<file path="src/rtl/uart_rx_sampler.sv">
// 8N1 UART receiver with 16x oversampling, start-bit glitch rejection,
// and frame-error detection with a break hold-off state.
module uart_rx_sampler #(
  parameter int CLK_FREQ   = 25000000,
  parameter int BAUD_RATE  = 9600,
  parameter int OVERSAMPLE = 16,
  parameter int DATA_BITS  = 8
) (
  input  logic                 clk,
  input  logic                 rst_n,
  input  logic                 rx,
  output logic [DATA_BITS-1:0] data_out,
  output logic                 data_valid,
  output logic                 frame_err,
  output logic                 busy
);

  localparam int DIV = CLK_FREQ / (BAUD_RATE * OVERSAMPLE);
  localparam int TW  = (DIV > 1) ? $clog2(DIV) : 1;
  localparam int SW  = $clog2(OVERSAMPLE);
  localparam int BW  = $clog2(DATA_BITS + 1);

  localparam logic [TW-1:0] T_MAX  = TW'(DIV - 1);
  localparam logic [SW-1:0] S_HALF = SW'(OVERSAMPLE / 2 - 1);
  localparam logic [SW-1:0] S_MAX  = SW'(OVERSAMPLE - 1);
  localparam logic [BW-1:0] B_LAST = BW'(DATA_BITS - 1);

  localparam logic [2:0] S_IDLE  = 3'd0;
  localparam logic [2:0] S_START = 3'd1;
  localparam logic [2:0] S_DATA  = 3'd2;
  localparam logic [2:0] S_STOP  = 3'd3;
  localparam logic [2:0] S_BREAK = 3'd4;

  logic [1:0]           r_sync;
  logic [2:0]           r_state;
  logic [TW-1:0]        r_tcnt;
  logic [SW-1:0]        r_scnt;
  logic [BW-1:0]        r_bidx;
  logic [DATA_BITS-1:0] r_shift;
  logic [DATA_BITS-1:0] r_data;
  logic                 r_valid;
  logic                 r_ferr;

  logic w_rx_s;
  logic w_timed;
  logic w_tick;

  assign w_rx_s  = r_sync[1];
  assign w_timed = (r_state == S_START) ||
                   (r_state == S_DATA)  ||
                   (r_state == S_STOP);
  assign w_tick  = w_timed && (r_tcnt == T_MAX);

  always_ff @(posedge clk or negedge rst_n) begin
    if (!rst_n) begin
      r_sync <= 2'b11;
    end else begin
      r_sync <= {r_sync[0], rx};
    end
  end

  // Divider is held at zero outside the timed states so the
  // tick phase is anchored to the detected start edge.
  always_ff @(posedge clk or negedge rst_n) begin
    if (!rst_n) begin
      r_tcnt <= '0;
    end else if (!w_timed || w_tick) begin
      r_tcnt <= '0;
    end else begin
      r_tcnt <= r_tcnt + 1'b1;
    end
  end

  always_ff @(posedge clk or negedge rst_n) begin
    if (!rst_n) begin
      r_state <= S_IDLE;
      r_scnt  <= '0;
      r_bidx  <= '0;
      r_shift <= '0;
      r_data  <= '0;
      r_valid <= 1'b0;
      r_ferr  <= 1'b0;
    end else begin
      r_valid <= 1'b0;
      r_ferr  <= 1'b0;
      case (r_state)
        S_IDLE: begin
          r_scnt <= '0;
          r_bidx <= '0;
          if (!w_rx_s) r_state <= S_START;
        end
        S_START: begin
          if (w_tick) begin
            if (r_scnt == S_HALF) begin
              r_scnt <= '0;
              r_bidx <= '0;
              r_state <= w_rx_s ? S_IDLE : S_DATA;
            end else begin
              r_scnt <= r_scnt + 1'b1;
            end
          end
        end
        S_DATA: begin
          if (w_tick) begin
            if (r_scnt == S_MAX) begin
              r_shift <= {w_rx_s, r_shift[DATA_BITS-1:1]};
              r_scnt  <= '0;
              if (r_bidx == B_LAST) begin
                r_bidx  <= '0;
                r_state <= S_STOP;
              end else begin
                r_bidx <= r_bidx + 1'b1;
              end
            end else begin
              r_scnt <= r_scnt + 1'b1;
            end
          end
        end
        S_STOP: begin
          if (w_tick) begin
            if (r_scnt == S_MAX) begin
              r_scnt <= '0;
              if (w_rx_s) begin
                r_data  <= r_shift;
                r_valid <= 1'b1;
                r_state <= S_IDLE;
              end else begin
                r_ferr  <= 1'b1;
                r_state <= S_BREAK;
              end
            end else begin
              r_scnt <= r_scnt + 1'b1;
            end
          end
        end
        S_BREAK: begin
          if (w_rx_s) r_state <= S_IDLE;
        end
        default: r_state <= S_IDLE;
      endcase
    end
  end

  assign data_out   = r_data;
  assign data_valid = r_valid;
  assign frame_err  = r_ferr;
  assign busy       = (r_state != S_IDLE);

endmodule
</file>
<file path="config.mk">
export PLATFORM = asap7
export DESIGN_NAME = uart_rx_sampler
export DESIGN_NICKNAME = d
export VERILOG_FILES = /design/src/rtl/uart_rx_sampler.sv
export SDC_FILE = /design/constraint.sdc
export NUM_CORES = 1
export LEC_CHECK = 0
export BUFFER_PORTS_ARGS = -buffer_cell BUFx2_ASAP7_75t_R
export CORE_MARGIN = 0.75
export CORE_UTILIZATION = 55
export CORNER = TC
export DETAILED_ROUTE_END_ITERATION = 10
export HOLD_SLACK_MARGIN = 2.0
export PLACE_DENSITY = 0.82
export SLEW_MARGIN = 40
export SYNTH_ARGS = -nofsm -noshare
export SYNTH_HDL_FRONTEND = slang
export SYNTH_SLANG_ARGS = --single-unit
</file>
<file path="constraint.sdc">
# times in ps, capacitances in fF
create_clock -name clk -period 660 [get_ports clk]
set_input_delay 132 -clock clk [delete_from_list [all_inputs] [get_ports clk]]
set_output_delay 132 -clock clk [all_outputs]
set_load 2 [all_outputs]
</file>
==> run_results.csv, run 1 <==
group,metric,value,unit
critical_path,worstPathCellList,"AND2x2, NAND2x2, BUFx2",
clocking,cts_root_buffer,"BUFx2",
timing,worst_slew_pin_slew,172,ps
yosys,synthDistinctLibCells,29,
timing,hold_slack,45.5,ps
timing,setup_viol,0,
timing,finalHoldViolCount,0,
critical_path,r2r_start,"r_state[1]$_DFFE_PN0P_",
yosys,synth-seq-cells,39,
clocking,cts_buffer_depth,2,
floorplan,rows,26,
drt,wl_m3,229,um
critical_path,crit_fanout,11,
run_status,status,"complete, no violations",
critical_path,worst-setup-path-type,"register to primary output",
floorplan,die_w,8.83,um
critical_path,ff2ff_setup_slack,337,ps
yosys,netlist_area,29.5,um2
timing,slew_violations,0,
yosys,syn_avg_cell_area,0.149,um2
global_routing,grt_util_all_layers,7.62,%
drt,drc,0,
floorplan,die_area,77.9,um2
clocking,tritoncts,"built",
timing,tns,0,ps
critical_path,reg2reg_to,"r_shift[7]$_DFFE_PN0P_",
placed_design,dp_hpwl,327,um
cells_and_area,drive_gt1_share,26.8,%
worst_hold_path,whs_path_depth,1,
clocking,clock_latency,53,ps
yosys,synth_warnings,1,
global_routing,grt_max_degree,40,
clocking,hold_buffers,0,
placed_design,port_buffers,13,
floorplan,die_h,8.83,um
global_routing,overflow,0,
pwr,finalPower,84.3,uW
yosys,ys_seq_area_share,50.0,%
job,cap_violations,0,
pwr,p_leak,0.0252,uW
drt,dr.first_iter.drc_count,23,
pwr,ir_drop,0.000927,V
cells_and_area,diodes,0,
cells_and_area,layout_common_cells,"DFFASRHQNx1 (39), TIEHIx1 (39), INVx1 (28), AOI21x1 (19)",
floorplan,pin_count,14,
drt,via_per_inst,6.32,
drt,wl_m4,35,um
critical_path,worst_setup_path_end_kind,"primary output",
yosys,syn_inst,198,
cells_and_area,fillCellCount,284,
timing,period_share,56.7,%
clocking,cts-resized-gates,0,
critical_path,crit_required,528,ps
placed_design,place.gp.congestion,0.536,
drt,first_pass_iters,3,
timing,fmaxAchievable,2670,MHz
timing,period_needed,374,ps
critical_path,slowest_delay,96,ps
timing,rsz0062_at_grt,"false",
critical_path,critical_path.slowest_cell,"DFFASRHQNx1",
timing,slew_headroom,46.4,%
cells_and_area,area_delta_synth_final,14.5,%
drt,antenna_left,0,
worst_hold_path,hold_end,"r_sync[1]$_DFF_PN1_",
drt,wirelength_m2,169,um
clocking,h-tree-depth,2,
pwr,power.density,2490,nW/um2
drt,route.final.wire_length,444,um
critical_path,crit_arrival,242,ps
worst_hold_path,hp-start,"r_sync[0]$_DFF_PN1_",
clocking,cts.clk_slew.worst_paths,33,ps
clocking,clock_sinks,39,
worst_hold_path,holdCritPathClass,"register to register",
clocking,numCtsBuffers,5,
drt,detail_route.wl_per_cell,1.47,um
drt,num_vias,1910,
critical_path,reg2regPathDepth,5,
cells_and_area,layout.nets,253,
critical_path,crit_path_start_kind,"register",
floorplan,start_util,57.7,%
global_routing,grt_pass1_vias,1702,
global_routing,grt_pass1_wl,756,um
timing,skew,5.24,ps
floorplan,core_area,51.2,um2
clocking,postCtsSetupBuffers,0,
how the worst max path moves through the flow:
| stage | end | cells after the start | from |
|---|---|---|---|
| 3_3_place_gp | r_shift[3]$_DFFE_PN0P_ | 5 | r_state[1]$_DFFE_PN0P_ |
| 2_1_floorplan | data_out[1]$_DFFE_PN0P_ | 5 | r_scnt[3]$_DFFE_PN0P_ |
| 5_1_grt | busy | 3 | r_state[2]$_DFFE_PN0P_ |
| 6_report | busy | 3 | r_state[2]$_DFFE_PN0P_ |
| 3_5_place_dp | r_shift[6]$_DFFE_PN0P_ | 5 | r_state[1]$_DFFE_PN0P_ |
| 4_1_cts | busy | 3 | r_state[0]$_DFFE_PN0P_ |
power breakdown:
part	total [uW]	switching (uW)	internal (uW)
Combinational	3.44	3.11	0.313
Clock	40.6	21.5	19.1
Sequential	40.2	0.264	40.0
Total	84.3	24.8	59.4
sequential cells by signal, indices dropped and copies added, names as in the netlist, 2 cells and up:
name / count
r_sync: 2
data_out: 8
r_scnt: 4
r_shift: 8
r_bidx: 4
r_state: 3
r_tcnt: 8
through the flow:
step,util (%),std cells,setup WS (ps),instance area (um2)
after detailed placement,64.6,295,344,33.1
after CTS,66.1,302,286,33.8
after global placement,64.6,295,349,33.1
after floorplan,-,236,382,31.2
final,66.1,302,286,33.8
after global routing,66.1,302,276,33.8
final cells by class:
type	count	area [um2]	share of cell area (%)
clock buffers	7	0.744	2.20
inverters	29	1.28	3.79
multi-input cells	123	12.8	37.9
flip-flops and latches	39	14.8	43.7
well taps	52	1.52	4.48
tie cells	39	1.71	5.05
repair buffers	13	0.948	2.80
kinds of logic (layout without fill, tap and decap cells):
family	Yosys count	in the layout	share of synthesized area, %
AOI/OAI and AO/OA	46	46	17.9
xor gates and xnor gates	5	5	2.71
buffers and inverters	35	49	6.37
DFF	39	39	50.0
other	1	39	0.148
and+or+nand+nor	72	72	22.8
layer usage:
layer | vias to the layer above | global-route usage, % | part of all wire (%)
M4 | 12 | 2.61 | 7.9
M1 | 733 | - | -
M3 | 101 | 15.1 | 52
M2 | 1064 | 17.1 | 38
M7 | - | 0 | 0
M6 | 0 | 0 | 0
M5 | 0 | 2.35 | 2.3
worst max-delay path, delay by kind of cell (launching register included):
kind | cells | cell delay (ps)
DFF | 1 | 96
buffers and inverters | 1 | 27
and+or+nand+nor | 2 | 65
synth_stat cells (all sizes together):
cell / instances / area share, %
AND2: 18 / 5.3
AND3: 10 / 3.0
AND4: 7 / 2.4
AO21: 5 / 1.5
AO32: 1 / 0.39
AOI21: 19 / 7.5
AOI211: 1 / 0.59
BUF: 6 / 2.0
DFFASRHQN: 39 / 50
INV: 29 / 4.3
NAND2: 8 / 2.6
NOR2: 7 / 2.1
NOR3: 1 / 0.54
OA21: 13 / 4.5
OA211: 4 / 1.6
OA31: 2 / 1.5
OAI21: 1 / 0.39
OR2: 2 / 0.59
OR3: 8 / 2.4
OR4: 9 / 3.2
OR5: 2 / 0.79
TIEHI: 1 / 0.15
XNOR2: 1 / 0.54
XOR2: 4 / 2.2
(Power assumes the default switching activity.)
==> run 2, diff against run 1 <==
- clock period: 660 -> 391 ps (I/O delays scaled with it)
==> run_results.csv, run 2 (synthesis results as in run 1) <==
group,metric,value,unit
clocking,cts.clk_slew.worst_paths,37,ps
floorplan,die_area,77.9,um2
clocking,cts-resized-gates,0,
cells_and_area,diodes,0,
pwr,combPwrFrac,4.1,%
pwr,clock_power_share,48.0,%
drt,dr.first_iter.drc_count,62,
global_routing,overflow,0,
worst_hold_path,holdCritPathClass,"primary input to register",
timing,setup_viol,0,
pwr,switchingPower,47.5,uW
drt,drc,0,
clocking,clock_sinks,39,
clocking,postCtsSetupBuffers,0,
pwr,p_leak,0.0254,uW
cells_and_area,fillCellCount,297,
critical_path,worst-path-buf-inv,1,
cells_and_area,drive_gt1_share,27.4,%
pwr,power.density,4180,nW/um2
placed_design,place.gp.congestion,0.543,
critical_path,cp_top_family,"flip-flops",
timing,tns,0,ps
drt,route.final.wire_length,456,um
global_routing,grt_pass1_wl,784,um
cells_and_area,design_area,33.9,um2
cells_and_area,layout.nets,254,
drt,detail_route.wl_per_cell,1.50,um
floorplan,start_util,57.7,%
timing,period_needed,323,ps
drt,wl_m4,38,um
run_status,status,"complete, no violations",
timing,fin_ws,68.0,ps
pwr,intPower,94.1,uW
job,cap_violations,0,
clocking,cts_buffer_depth,2,
placed_design,port_buffers,13,
critical_path,crit_path_start_kind,"register",
pwr,seq_power_share,47.9,%
clocking,tritoncts,"built",
timing,slew_violations,0,
drt,num_vias,1947,
critical_path,crit_fanout,10,
critical_path,worst_setup_path_end_kind,"primary output",
floorplan,rows,26,
timing,finalHoldViolCount,0,
critical_path,crit_arrival,245,ps
timing,skew,5.78,ps
clocking,cts_root_buffer,"BUFx2",
global_routing,grt_util_all_layers,7.98,%
drt,via_per_inst,6.40,
cells_and_area,layout_common_cells,"DFFASRHQNx1 (39), TIEHIx1 (39), INVx1 (28), AOI21x1 (19)",
cells_and_area,fin_util,66.2,%
critical_path,slowest_delay,99,ps
critical_path,worstPathCellList,"AND2x2, NAND2x2, BUFx2",
floorplan,die_h,8.83,um
timing,slew_headroom,46.0,%
global_routing,grt_max_degree,40,
global_routing,grt_pass1_vias,1776,
timing,period_share,82.6,%
drt,wirelength_m2,171,um
placed_design,place_area,33.2,um2
drt,first_pass_iters,2,
floorplan,pin_count,14,
critical_path,crit_required,313,ps
pwr,p_sw_share,33.5,%
drt,antenna_left,0,
critical_path,worst-setup-path-type,"register to primary output",
timing,worst_slew_pin_slew,173,ps
placed_design,preCtsSetupSlack,76.4,ps
pwr,ir_drop,0.00106,V
floorplan,core_area,51.2,um2
cells_and_area,area_delta_synth_final,14.8,%
clocking,clock_latency,55,ps
floorplan,die_w,8.83,um
placed_design,dp_hpwl,334,um
drt,wl_m3,235,um
critical_path,critical_path.slowest_cell,"DFFASRHQNx1",
clocking,hold_buffers,0,
timing,fmaxAchievable,3100,MHz
clocking,numCtsBuffers,5,
clocking,h-tree-depth,2,
timing,rsz0062_at_grt,"false",
==> run 2: worst paths after layout <==
check	cells past startpoint	end	slack (ps)	startpoint
worst min register to register	1	r_sync[1]$_DFF_PN1_	47	r_sync[0]$_DFF_PN1_
worst min-delay path	1	r_sync[0]$_DFF_PN1_	17	rx
worst max register to register	5	r_shift[7]$_DFFE_PN0P_	72	r_state[2]$_DFFE_PN0P_
min in group asynchronous	1	data_out[5]$_DFFE_PN0P_	49	rst_n
max in group asynchronous	1	r_sync[1]$_DFF_PN1_	266	rst_n
worst max-delay path	3	busy	68	r_state[0]$_DFFE_PN0P_
==> run 2: per-layer routing <==
| metal | GRT usage, % | share of wire [%] |
|---|---|---|
| M7 | 0 | 0 |
| M6 | 0 | 0 |
| M5 | 2.63 | 2.4 |
| M4 | 2.88 | 8.3 |
| M3 | 16.2 | 52 |
| M2 | 17.3 | 38 |
==> run 2: cell type report <==
type / count / area (um2) / area share (%)
multi-input combinational: 123 / 12.8 / 37.8
timing repair buffer: 14 / 1.04 / 3.05
tap: 52 / 1.52 / 4.47
sequential: 39 / 14.8 / 43.6
tie: 39 / 1.71 / 5.03
inverter: 29 / 1.28 / 3.78
clock inverter: 2 / 0.175 / 0.516
clock buffer: 6 / 0.569 / 1.68
==> run 2: worst register-to-register path: stages, from the launching register on <==
cell         delay, ps
DFFASRHQNx1         97
INVx2               31
AO21x1              33
OR3x1               52
NOR2x1              64
AOI21x1             25
==> run 2: stage by stage <==
stage	hold slack (ps)	power, uW	std cells
5_1_grt	10.7	146	304
3_3_place_gp	48.6	76.2	296
6_report	17.4	142	304
3_5_place_dp	48.9	76.2	296
2_1_floorplan	46.6	73.7	236
4_1_cts	15.3	142	304
==> run 2: power by group through the flow <==
stage          clock, uW  combinational (uW)  sequential, uW
2_1_floorplan          0                3.58            70.1
3_3_place_gp           0                5.71            70.4
5_1_grt             71.9                6.45            67.8
3_5_place_dp           0                5.74            70.4
6_report            68.0                5.85            67.8
4_1_cts             68.4                5.74            67.8
==> run 3, diff against run 2 <==
- clock period: 391 -> 300 ps (I/O delays scaled with it)
==> run_results.csv, run 3 (synthesis results as in run 1) <==
group,metric,value,unit
run_status,status,"complete, no violations",
critical_path,crit_fanout,10,
floorplan,core_area,51.2,um2
critical_path,worst-setup-path-type,"register to register",
timing,rsz0062_at_grt,"false",
pwr,p_leak,0.0274,uW
critical_path,crit_arrival,333,ps
timing,worst_slew_pin_slew,115,ps
pwr,ir_drop,0.00176,V
floorplan,die_area,77.9,um2
global_routing,grt_max_degree,27,
timing,skew,5.29,ps
critical_path,ff2ff_setup_slack,9,ps
job,cap_violations,0,
floorplan,start_util,57.7,%
placed_design,place.gp.congestion,0.560,
drt,num_vias,1954,
floorplan,pin_count,14,
critical_path,crit_path_start_kind,"register",
cells_and_area,final_cells,315,
drt,antenna_left,0,
clocking,cts_root_buffer,"BUFx2",
timing,period_needed,291,ps
timing,setup_viol,0,
floorplan,rows,26,
placed_design,port_buffers,13,
drt,via_per_inst,6.20,
clocking,h-tree-depth,2,
drt,detail_route.wl_per_cell,1.48,um
placed_design,dp_hpwl,358,um
cells_and_area,drive_gt1_share,31.2,%
cells_and_area,area_delta_synth_final,18.2,%
cells_and_area,fin_util,68.2,%
pwr,finalPower,185,uW
cells_and_area,layout.nets,265,
timing,slew_headroom,63.9,%
critical_path,reg2regPathDepth,5,
critical_path,worst_setup_path_end_kind,"register",
cells_and_area,layout_common_cells,"DFFASRHQNx1 (39), TIEHIx1 (39), INVx1 (28), AOI21x1 (19), BUFx2 (19)",
timing,slew_violations,0,
global_routing,grt_pass1_wl,810,um
critical_path,reg2reg_to,"r_state[1]$_DFFE_PN0P_",
drt,dr.first_iter.drc_count,31,
clocking,clock_latency,55,ps
global_routing,grt_pass1_vias,1871,
clocking,cts.clk_slew.worst_paths,40,ps
global_routing,overflow,0,
drt,route.final.wire_length,465,um
floorplan,die_w,8.83,um
floorplan,die_h,8.83,um
clocking,tritoncts,"built",
timing,period_share,97.0,%
cells_and_area,diodes,0,
worst_hold_path,holdCritPathClass,"primary input to asynchronous set/reset pin",
timing,tns,0,ps
clocking,numCtsBuffers,5,
global_routing,grt_util_all_layers,8.13,%
clocking,postCtsSetupBuffers,0,
clocking,cts_buffer_depth,2,
drt,first_pass_iters,2,
critical_path,crit_required,342,ps
placed_design,dp_cells,306,
critical_path,r2r_start,"r_state[1]$_DFFE_PN0P_",
drt,drc,0,
timing,finalHoldViolCount,0,
pwr,power.density,5290,nW/um2
clocking,clock_sinks,39,
timing,fmaxAchievable,3430,MHz
-- run 3: what timing repair did --
item	CTS	global route
endpoints found under the hold margin	1	0
resized for setup	0	2
hold buffers	1	0
setup endpoints to repair	0	8
-- run 3: cell type report --
type / instances / area [um2]
Sequential cell: 39 / 14.8
Fill cell: 283 / 16.3
Tap cell: 52 / 1.52
Tie cell: 39 / 1.71
Timing Repair Buffer: 25 / 1.98
Inverter: 29 / 1.28
Clock inverter: 2 / 0.175
Clock buffer: 6 / 0.569
Multi-Input combinational cell: 123 / 12.9
-- run 3: worst max path at each step --
stage,startpoint,slack [ps],end,depth (start not counted)
after floorplan,r_scnt[3]$_DFFE_PN0P_,22,data_out[1]$_DFFE_PN0P_,5
after global placement,r_state[2]$_DFFE_PN0P_,10,r_shift[7]$_DFFE_PN0P_,5
after detailed placement,r_state[2]$_DFFE_PN0P_,5,r_shift[2]$_DFFE_PN0P_,5
after CTS,r_state[2]$_DFFE_PN0P_,2,r_shift[2]$_DFFE_PN0P_,5
after global routing,r_state[1]$_DFFE_PN0P_,0.6,busy,3
final,r_state[1]$_DFFE_PN0P_,9,r_state[1]$_DFFE_PN0P_,5
-- run 3: through the flow --
step                      hold WS, ps  cell area [um2]  setup slack (ps)
after global placement           47.8             34.0              10.1
after detailed placement         49.6             34.0              5.42
after global routing             12.4             34.9             0.573
after CTS                        15.8             34.8              2.14
final                            16.7             34.9              8.86
after floorplan                  33.3             31.2              22.1
-- run 3: worst max-delay path: stages (launching register included) --
cell and delay (ps):
DFFASRHQNx1 100, XOR2x2 45, OA211x2 35, OR4x1 47, NOR3x1 23, OA21x2 28
-- run 3: layer usage --
metal	routed length, um	part of all wire, %	track usage [%]	vias to the layer above
M2	175	38	18.0	1102
M3	246	53	17.2	82
M1	-	-	-	758
M6	0	0	0	0
M5	8	1.7	2.07	0
M4	34	7.3	2.18	12
M7	0	0	0	-
-- run 3: where the power goes --
part,switching [uW],internal (uW)
registers,0.224,87.8
logic,7.40,1.36
clock network,53.3,34.5
